--- config.mk ---
export PLATFORM = asap7
export DESIGN_NAME = npn_lut_stream
export DESIGN_NICKNAME = d
export VERILOG_FILES = /design/src/rtl/npn_lut_stream.sv
export SDC_FILE = /design/constraint.sdc
export NUM_CORES = 1
export LEC_CHECK = 0
export ABC_CLOCK_PERIOD_IN_PS = 395
export BUFFER_PORTS_ARGS = -buffer_cell BUFx2_ASAP7_75t_R
export CAP_MARGIN = 20
export CORE_MARGIN = 1.5
export CORE_UTILIZATION = 56
export CORNER = TC
export DETAILED_ROUTE_END_ITERATION = 7
export HOLD_SLACK_MARGIN = 8.0
export PLACE_DENSITY = 0.88
export SLEW_MARGIN = 25
export SYNTH_ARGS = -nofsm -noshare
export SYNTH_HDL_FRONTEND = slang
export SYNTH_SLANG_ARGS = --single-unit
--- constraint.sdc ---
# times in ps, capacitances in fF
create_clock -name clk -period 395 [get_ports clk]
set_clock_uncertainty 5 [all_clocks]
set_input_delay 79 -clock clk [delete_from_list [all_inputs] [get_ports clk]]
set_output_delay 79 -clock clk [all_outputs]
set_load 2 [all_outputs]
--- src/rtl/npn_lut_stream.sv ---
// npn_lut_stream: two-stage valid/ready evaluator of an NIN-input function
// stored as truth table + NPN transform (input perm, input neg, output neg).
// Ports:
//   clk, rst             clock, async active-high reset
//   cfg_valid/cfg_ready  config request / LOAD-cycle acknowledge
//   cfg_tt               truth table, bit k = output for transformed value k
//   cfg_perm             NIN fields of PW bits, source input per z bit
//   cfg_neg_in           per-transformed-bit input negation
//   cfg_neg_out          output negation
//   in_valid/in_ready    input vector handshake, in_x = vector
//   out_valid/out_ready  result handshake, out_y = result
//   cfg_err              sticky bad-permutation flag
// Optional macro NPN_PERM_CHECK_EN: reject non-bijective permutations in
// LOAD and set cfg_err; otherwise perm is written unchecked, cfg_err = 0.

module npn_lut_stream #(
    parameter int NIN  = 4,
    parameter int TT_W = 2**NIN,
    parameter int PW   = $clog2(NIN)
) (
    input  logic              clk,
    input  logic              rst,
    input  logic              cfg_valid,
    output logic              cfg_ready,
    input  logic [TT_W-1:0]   cfg_tt,
    input  logic [NIN*PW-1:0] cfg_perm,
    input  logic [NIN-1:0]    cfg_neg_in,
    input  logic              cfg_neg_out,
    input  logic              in_valid,
    output logic              in_ready,
    input  logic [NIN-1:0]    in_x,
    output logic              out_valid,
    input  logic              out_ready,
    output logic              out_y,
    output logic              cfg_err
);

    typedef enum logic [1:0] {RUN, DRAIN, LOAD} state_t;

    state_t state_q, state_d;

    logic [TT_W-1:0]   tt_q;
    logic [NIN*PW-1:0] perm_q;
    logic [NIN-1:0]    neg_in_q;
    logic              neg_out_q;

    logic              s1_v_q;
    logic [NIN-1:0]    z_q, z_d;
    logic              s2_v_q;
    logic              y_q, y_d;

    logic              s1_load, s2_load, in_acc;
    logic              run_st, load_st;
    logic              perm_ok;

    function automatic logic [NIN*PW-1:0] ident_perm();
        logic [NIN*PW-1:0] r;
        r = '0;
        for (int i = 0; i < NIN; i++) begin
            r[i*PW +: PW] = PW'(i);
        end
        return r;
    endfunction

    // Field values >= NIN wrap so the select can never leave in_x.
    function automatic logic [PW-1:0] wrap_idx(input logic [PW-1:0] f);
        int unsigned v;
        v = int'(f) % NIN;
        return PW'(v);
    endfunction

    // ---------------- FSM: state register ----------------
    always_ff @(posedge clk or posedge rst) begin
        if (rst) begin
            state_q <= RUN;
        end else begin
            state_q <= state_d;
        end
    end

    // ---------------- FSM: next state ----------------
    always_comb begin
        state_d = state_q;
        unique case (state_q)
            RUN: begin
                if (cfg_valid) state_d = DRAIN;
            end
            DRAIN: begin
                if (!cfg_valid) begin
                    state_d = RUN;
                end else if (!s1_v_q && !s2_v_q) begin
                    state_d = LOAD;
                end
            end
            LOAD: begin
                state_d = RUN;
            end
            default: begin
                state_d = RUN;
            end
        endcase
    end

    // ---------------- FSM: outputs ----------------
    always_comb begin
        run_st  = 1'b0;
        load_st = 1'b0;
        unique case (state_q)
            RUN:     run_st  = 1'b1;
            LOAD:    load_st = 1'b1;
            default: ;
        endcase
    end

    assign cfg_ready = load_st;

    // ---------------- Permutation check ----------------
`ifdef NPN_PERM_CHECK_EN
    logic [NIN-1:0] seen;
    logic           err_q;

    always_comb begin
        seen = '0;
        for (int i = 0; i < NIN; i++) begin
            for (int j = 0; j < NIN; j++) begin
                if (cfg_perm[i*PW +: PW] == PW'(j)) seen[j] = 1'b1;
            end
        end
        perm_ok = &seen;
    end

    always_ff @(posedge clk or posedge rst) begin
        if (rst) begin
            err_q <= 1'b0;
        end else if (load_st && !perm_ok) begin
            err_q <= 1'b1;
        end
    end

    assign cfg_err = err_q;
`else
    assign perm_ok = 1'b1;
    assign cfg_err = 1'b0;
`endif

    // ---------------- Config registers ----------------
    // Written only in LOAD, which is reached with both stages empty, so
    // in-flight items always see the old configuration.
    always_ff @(posedge clk or posedge rst) begin
        if (rst) begin
            tt_q      <= '0;
            perm_q    <= ident_perm();
            neg_in_q  <= '0;
            neg_out_q <= 1'b0;
        end else if (load_st && perm_ok) begin
            tt_q      <= cfg_tt;
            perm_q    <= cfg_perm;
            neg_in_q  <= cfg_neg_in;
            neg_out_q <= cfg_neg_out;
        end
    end

    // ---------------- Datapath ----------------
    assign s2_load  = !s2_v_q || out_ready;
    assign s1_load  = !s1_v_q || s2_load;
    assign in_ready = !rst && run_st && s1_load;
    assign in_acc   = in_valid && in_ready;

    always_comb begin
        z_d = '0;
        for (int i = 0; i < NIN; i++) begin
            z_d[i] = in_x[wrap_idx(perm_q[i*PW +: PW])] ^ neg_in_q[i];
        end
    end

    assign y_d = tt_q[z_q] ^ neg_out_q;

    always_ff @(posedge clk or posedge rst) begin
        if (rst) begin
            s1_v_q <= 1'b0;
            z_q    <= '0;
            s2_v_q <= 1'b0;
            y_q    <= 1'b0;
        end else begin
            if (s1_load) begin
                s1_v_q <= in_acc;
                if (in_acc) z_q <= z_d;
            end
            if (s2_load) begin
                s2_v_q <= s1_v_q;
                if (s1_v_q) y_q <= y_d;
            end
        end
    end

    assign out_valid = s2_v_q;
    assign out_y     = y_q;

endmodule

==> results of run 1 <==
-- cell families (layout without fill, tap and decap cells) --
logic type | Yosys count | after routing | share of synthesized area (%)
other cells | 2 | 39 | 0.299
compound gates | 62 | 62 | 22.6
flops | 38 | 38 | 49.3
xor+xnor | 4 | 4 | 2.20
buf+inv | 34 | 74 | 7.53
simple gates | 60 | 60 | 18.1
-- area by class of cell --
type                       instances  area, sq um
inverter                          23         1.02
timing repair buffer              43         3.16
tap                               52         1.52
fill                             287         15.3
tie                               39         1.71
multi-input combinational        126         12.5
sequential                        38         14.4
clock buffer                       8        0.816
-- routing by layer --
layer	vias up	global-route usage (%)	routed length, um
M7	-	0	0
M6	0	0	0
M5	0	2.52	28
M4	24	3.18	57
M3	135	13.0	255
M2	1103	14.2	194
M1	778	-	-
-- power by group --
group          total [W]  switching, W  internal (W)
clock          0.0000715     0.0000371     0.0000344
sequential      0.000250     0.0000554      0.000195
combinational   0.000225     0.0000829      0.000142
-- cells in the mapped netlist --
master / number
OA31x2: 1
NOR2x1: 4
AOI21x1: 1
OR2x2: 2
XOR2x2: 4
INVx1: 22
AND5x1: 1
OA211x2: 12
TIEHIx1: 1
NAND2x1: 36
DFFASRHQNx1: 38
INVx2: 1
AO21x1: 11
OA33x2: 2
OA21x2: 33
OAI21x1: 2
AND3x1: 2
AND4x1: 1
BUFx2: 9
OR3x1: 14
BUFx12f: 2
TIELOx1: 1
-- registers in the layout, indices dropped and copies added (netlist names) --
signal	flops
neg_in_q	4
out_valid	1
perm_q	8
s1_v_q	1
out_y	1
z_q	4
tt_q	16
state_q	2
neg_out_q	1
-- placed cells by master, fill, tap and decap left out, types with 11 or more instances in the layout --
cell,netlist,layout
OA211x2,12,12
OR3x1,14,14
DFFASRHQNx1,38,38
TIEHIx1,1,38
OA21x2,33,33
AO21x1,11,11
BUFx2,9,47
NAND2x1,36,36
INVx1,22,22
-- worst max-delay path, cell delays in order (launching register included) --
cell and delay (ps):
DFFASRHQNx1 70, INVx1 51, OR2x2 39, INVx2 23, BUFx2 31
-- final timing paths --
kind | from | cells past startpoint | end
max | state_q[0]$_DFFE_PP0P_ | 4 | cfg_ready
min | out_ready | 2 | out_valid$_DFFE_PP0P_
max reg2reg | z_q[0]$_DFFE_PP0P_ | 5 | out_y$_DFFE_PP0P_
min reg2reg | s1_v_q$_DFFE_PP0P_ | 1 | out_valid$_DFFE_PP0P_
max in group asynchronous | rst | 3 | perm_q[2]$_DFFE_PP1P_
min in group asynchronous | rst | 3 | tt_q[7]$_DFFE_PP0P_
-- through the flow --
step	utilization, %	cells	hold slack [ps]
3_3_place_gp	68.1	321	57.0
6_report	69.7	329	28.3
2_1_floorplan	-	237	53.4
5_1_grt	69.7	329	25.8
4_1_cts	69.7	329	27.6
3_5_place_dp	68.1	321	57.0
==> impl_metrics.yaml, run 1 <==
layout:
  finalInstanceArea_sq_um: 35.2
  syn_to_final_growth_pct: 20.3
  num-nets-final: 314
  layout-drive-gt1-share_pct: 38.3
  diodes: 0
timing:
  tns_ps: 0
  maxSlewViolCount: 0
  timing.final.crit_share_pct: 88.8
  fin_ws_ps: 44.2
  fmaxAchievable_mhz: 2850
  final-setup-viol-count: 0
  rsz0062_at_grt: "false"
  min_period_ps: 351
  finalHoldViolCount: 0
  maxSlewHeadroom_pct: 55.6
  worst_pin_slew_ps: 142
die:
  fp.dieW_um: 10.2
  rows: 26
  core_area_sq_um: 50.4
  initial_core_util_pct: 58.0
  io_pins: 43
  die_area_sq_um: 105
  die_h_um: 10.2
yosys:
  post-synth-top-area-cell: "DFFASRHQNx1"
  avgSynthCellArea_sq_um: 0.146
  synth_area_sq_um: 29.2
  yosys-top-cells-area: "DFFASRHQNx1, OA21x2, NAND2x1"
  ys_types: 22
  synth-seq-cells: 38
  ys_seq_area_share_pct: 49.3
  synth_warnings: 1
  syn_inst: 200
  synth_top_area_share_pct: 49.3
placement:
  globalplace.congestion: 0.562
  preCtsSetupSlack_ps: 108
  hpwl_um: 411
  io_buffers: 41
  place_area_sq_um: 34.3
cts:
  cts_tree: "built"
  clock_sinks: 38
  cts_hold_buf: 0
  cts_setup_buffers: 0
  clock_latency_ps: 53
  cts_buffers: 5
  clockBufferDepth: 2
  clockRootBuffer: "BUFx2"
  htree_levels: 2
  cts_resized: 0
  clk_pin_slew_worst_paths_ps: 36
route:
  drt_wl_total_um: 535
  wl_per_cell_um: 1.63
  viasPerCell: 6.20
  drcViolationCount: 0
  vias: 2040
  antenna_left: 0
  drt_iter0_markers: 24
  firstDrtPassIters: 4
min_path:
  hold_path.class: "in2reg"
status:
  outcome: "completed"
global_routing:
  grt_pass1_wl_um: 878
  grt_max_degree: 39
  grt_pass1_vias: 1909
  track_usage_pct: 6.72
  grt-ovfl-total: 0
setup_path:
  critPathCaptureType: "output port"
  reg2reg_slack_ps: 104
  startpoint_type: "register"
  path_class: "reg2out"
  arrival_ps: 267
  cp.required_ps: 311
  critPathMaxFanout: 14
power_and_ir_drop:
  power_density_nw_per_um2: 15500
  total_power_w: 0.000546
  peakVddDrop_mv: 3.21
  leakagePower_nw: 22.1
job:
  max_cap_violations: 0
No activity file was read; power rests on OpenSTA's default activity.
==> inputs of run 2 (changes only) <==
Settings changed: CAP_MARGIN 20 to unset, RECOVER_POWER set to 50, SLEW_MARGIN 25 to 0.
==> impl_metrics.yaml, run 2 (synthesized netlist as in run 1, its figures left out) <==
layout:
  final_common_cell: "BUFx2"
  seq_area_sq_um: 14.4
  regMostFlops: "tt_q"
  final_cells: 329
  multi_input_area_sq_um: 12.5
  diodes: 0
  layout_common_cells: "BUFx2, DFFASRHQNx1, TIEHIx1, NAND2x1, OA21x2"
  num-nets-final: 314
  fillers: 287
  final_util_pct: 69.7
  layout-drive-gt1-share_pct: 38.3
  largest_register_ffs: 16
  top_regs: "tt_q (16), perm_q (8)"
  syn_to_final_growth_pct: 20.3
timing:
  timing.final.crit_share_pct: 88.8
  tns_ps: 0
  worst_pin_slew_ps: 177
  holdWs_ps: 28.3
  finalHoldViolCount: 0
  rsz0062_at_grt: "false"
  final-setup-viol-count: 0
  fmaxAchievable_mhz: 2850
  maxSlewViolCount: 0
  maxSlewHeadroom_pct: 44.8
  min_period_ps: 351
route:
  drt_iter0_markers: 24
  vias: 2038
  drt_wl_total_um: 535
  drcViolationCount: 0
  antenna_left: 0
  wl_per_cell_um: 1.63
  firstDrtPassIters: 4
  viasPerCell: 6.19
setup_path:
  path_class: "reg2out"
  critPathMaxFanout: 14
  cp.required_ps: 311
  arrival_ps: 267
  critPathCaptureType: "output port"
  startpoint_type: "register"
cts:
  clock_latency_ps: 53
  cts_tree: "built"
  cts_setup_buffers: 0
  cts_hold_buf: 0
  htree_levels: 2
  cts_buffers: 5
  clock_sinks: 38
  clockBufferDepth: 2
  clockRootBuffer: "BUFx2"
  clk_pin_slew_worst_paths_ps: 36
  cts_resized: 0
die:
  io_pins: 43
  die_area_sq_um: 105
  core_area_sq_um: 50.4
  fp.dieW_um: 10.2
  die_h_um: 10.2
  rows: 26
  initial_core_util_pct: 58.0
global_routing:
  grt_pass1_vias: 1909
  grt_pass1_wl_um: 878
  grt-ovfl-total: 0
  grt_max_degree: 39
  track_usage_pct: 6.72
placement:
  hpwl_um: 411
  io_buffers: 41
  post-place-cells: 321
  globalplace.congestion: 0.562
status:
  outcome: "completed"
min_path:
  hold_path.class: "in2reg"
power_and_ir_drop:
  peakVddDrop_mv: 3.21
  leakagePower_nw: 22.1
  power_density_nw_per_um2: 15500
job:
  max_cap_violations: 0
==> run 2: cell types whose count changed in the layout (fill, tap and decap cells not counted) <==
| cell | change |
|---|---|
| BUFx3 | -1 |
| BUFx2 | +1 |
==> run 2: final cells by class <==
class                      count  share of cell area, %
timing repair buffer          43                   8.96
tap                           52                   4.32
sequential                    38                   41.0
inverter                      23                   2.90
tie                           39                   4.85
multi-input combinational    126                   35.6
clock buffer                   8                   2.32
==> run 2: report_power, final <==
group	internal (W)	switching (W)	total (W)
sequential	0.000195	0.0000554	0.000250
clock	0.0000344	0.0000371	0.0000715
combinational	0.000142	0.0000829	0.000225
total	0.000371	0.000175	0.000546
==> run 2: per-stage QoR <==
stage / power, W / setup slack [ps] / area, sq um
CTS: 0.000547 / 44.8 / 35.2
floorplan: 0.000463 / 28.7 / 30.8
global route: 0.000566 / 31.6 / 35.1
global placement: 0.000474 / 111 / 34.3
finish: 0.000546 / 44.2 / 35.1
detailed placement: 0.000478 / 108 / 34.3
==> run 2: routing by layer <==
| layer | track usage, % | wire length, um |
|---|---|---|
| M4 | 3.18 | 57 |
| M2 | 14.2 | 194 |
| M7 | 0 | 0 |
| M5 | 2.52 | 28 |
| M6 | 0 | 0 |
| M3 | 13.0 | 255 |
==> run 2: path summary, 6_finish.rpt <==
path                                         from                     to  slack (ps)  depth (start not counted)
max in group asynchronous                     rst  perm_q[2]$_DFFE_PP1P_         222                          3
hold / removal                          out_ready  out_valid$_DFFE_PP0P_          28                          2
min in group asynchronous                     rst    tt_q[7]$_DFFE_PP0P_          72                          3
hold reg to reg                s1_v_q$_DFFE_PP0P_  out_valid$_DFFE_PP0P_          56                          1
setup reg to reg               z_q[0]$_DFFE_PP0P_      out_y$_DFFE_PP0P_         104                          5
setup / recovery           state_q[0]$_DFFE_PP0P_              cfg_ready          44                          4
==> run 2: critical path, cell delays in order (launching register included) <==
cell	delay, ps
DFFASRHQNx1	70
INVx1	51
OR2x2	39
INVx2	23
BUFx2	31
==> inputs of run 3 (changes only) <==
Settings changed: ABC_AREA set to 1.
==> impl_metrics.yaml, run 3 <==
status:
  outcome: "completed"
die:
  rows: 26
  initial_core_util_pct: 59.3
  die_h_um: 10.4
  die_area_sq_um: 108
  fp.dieW_um: 10.4
  io_pins: 43
  core_area_sq_um: 51.6
cts:
  cts_buffers: 5
  cts_hold_buf: 0
  htree_levels: 2
  cts_tree: "built"
  clock_latency_ps: 54
  clockBufferDepth: 2
  cts_resized: 0
  clk_pin_slew_worst_paths_ps: 36
  clockRootBuffer: "BUFx2"
  cts_setup_buffers: 0
  clock_sinks: 38
timing:
  maxSlewHeadroom_pct: 46.1
  rsz0062_at_grt: "false"
  finalHoldViolCount: 0
  maxSlewViolCount: 0
  worst_pin_slew_ps: 173
  tns_ps: 0
  min_period_ps: 302
  fmaxAchievable_mhz: 3320
  final-setup-viol-count: 0
  holdWs_ps: 32.4
  timing.final.crit_share_pct: 76.4
power_and_ir_drop:
  leakagePower_nw: 21.4
  total_power_w: 0.000562
  power_density_nw_per_um2: 15300
  peakVddDrop_mv: 3.57
min_path:
  worstHoldStart: "cfg_valid"
  hold_path.class: "in2reg"
  min_to: "state_q[0]$_DFFE_PP0P_"
  hold_path_depth: 2
layout:
  top_regs: "tt_q (16), perm_q (8)"
  syn_to_final_growth_pct: 20.3
  layout_common_cells: "BUFx2, NOR2x1, AO21x1, DFFASRHQNx1, TIEHIx1"
  largest_register_ffs: 16
  final_common_cell: "BUFx2"
  fillers: 298
  diodes: 0
  finalInstanceArea_sq_um: 36.8
  layout-drive-gt1-share_pct: 22.0
  regMostFlops: "tt_q"
  num-nets-final: 337
setup_path:
  reg2reg_slack_ps: 119
  reg2reg_to: "out_y$_DFFE_PP0P_"
  critPathMaxFanout: 4
  arrival_ps: 218
  r2r_start: "z_q[0]$_DFFE_PP0P_"
  r2r_cells: 9
  path_class: "reg2out"
  startpoint_type: "register"
  cp.required_ps: 311
  critPathCaptureType: "output port"
route:
  drt_wl_total_um: 538
  wl_per_cell_um: 1.53
  drt_iter0_markers: 31
  antenna_left: 0
  viasPerCell: 5.93
  route.m4.wl_um: 60
  vias: 2086
  drt-m2-wl_um: 169
  firstDrtPassIters: 3
  drcViolationCount: 0
  wl_m3_um: 267
job:
  max_cap_violations: 0
yosys:
  ys_types: 24
  synth-simple-area-share_pct: 18.7
  synth-seq-cells: 38
  synth_comb_area_leader: "compound AO/OA/AOI/OAI gates"
  synth_top_area_share_pct: 47.1
  post-synth-top-area-cell: "DFFASRHQNx1"
  synth_flop_cell: "DFFASRHQNx1"
  yosys-top-cells-area: "DFFASRHQNx1, AO21x1, NOR2x1"
  avgSynthCellArea_sq_um: 0.140
  synthAdderAreaFrac_pct: 0
  synth_area_sq_um: 30.6
  synth_async_sr_flop_share_pct: 100
  synth_xor_area_share_pct: 2.10
  ys_seq_area_share_pct: 47.1
  synthTopCellsByCount: "AO21x1, NOR2x1, DFFASRHQNx1, INVx1, OAI21x1"
  syn_inst: 219
  synth_warnings: 1
  synth-compound-area-share_pct: 24.5
placement:
  hpwl_um: 441
  io_buffers: 41
  place_area_sq_um: 36.1
  globalplace.congestion: 0.526
global_routing:
  grt_pass1_wl_um: 927
  grt-ovfl-total: 0
  track_usage_pct: 6.55
  grt_pass1_vias: 2160
  grt_max_degree: 39
==> run 3: routing by layer <==
layer	GRT usage [%]	vias up	share of wire, %
M6	0	0	0
M2	12.5	1099	31
M4	2.96	33	11
M1	-	822	-
M3	13.0	132	50
M5	3.67	0	7.6
M7	0	-	0
==> run 3: cells by family (layout without fill, tap and decap cells) <==
group / count (synthesis) / after routing
other: 2 / 39
AO/OA/AOI/OAI: 75 / 75
XOR/XNOR: 4 / 4
buffers and inverters: 36 / 80
AND/OR/NAND/NOR: 64 / 64
flip-flops: 38 / 38
==> run 3: area by class of cell <==
type / count / area (sq um) / area share, %
clock inverters: 2 / 0.146 / 0.396
flip-flops and latches: 38 / 14.4 / 39.1
tie cells: 39 / 1.71 / 4.64
clock buffers: 6 / 0.539 / 1.47
multi-input cells: 143 / 13.9 / 37.7
well taps: 52 / 1.52 / 4.12
repair buffers: 46 / 3.41 / 9.27
inverters: 26 / 1.21 / 3.29
==> run 3: worst max path at each step <==
stage | from | to | slack [ps] | cells past startpoint
finish | s1_v_q$_DFFE_PP0P_ | in_ready | 93 | 3
global route | s1_v_q$_DFFE_PP0P_ | in_ready | 85 | 3
CTS | s1_v_q$_DFFE_PP0P_ | in_ready | 91 | 3
detailed placement | z_q[0]$_DFFE_PP0P_ | out_y$_DFFE_PP0P_ | 123 | 9
global placement | out_ready | in_ready | 130 | 4
floorplan | rst | in_ready | 44 | 2
==> run 3: stage by stage <==
| stage | utilization, % | std cells | setup WS [ps] |
|---|---|---|---|
| CTS | 71.4 | 352 | 91.4 |
| floorplan | - | 256 | 44.3 |
| global placement | 70.1 | 344 | 130 |
| global route | 71.4 | 352 | 84.7 |
| finish | 71.4 | 352 | 93.4 |
| detailed placement | 70.1 | 344 | 123 |
==> run 3: power breakdown <==
group	internal, W	switching [W]	total [W]	leakage, nW
Sequential	0.000178	0.0000630	0.000241	6.37
Clock	0.0000235	0.0000387	0.0000622	0.733
Combinational	0.000130	0.000129	0.000259	14.3
==> run 3: critical path, stage by stage (launching register included) <==
cell         delay (ps)
DFFASRHQNx1          73
OR3x1                26
AND4x2               41
BUFx2                25
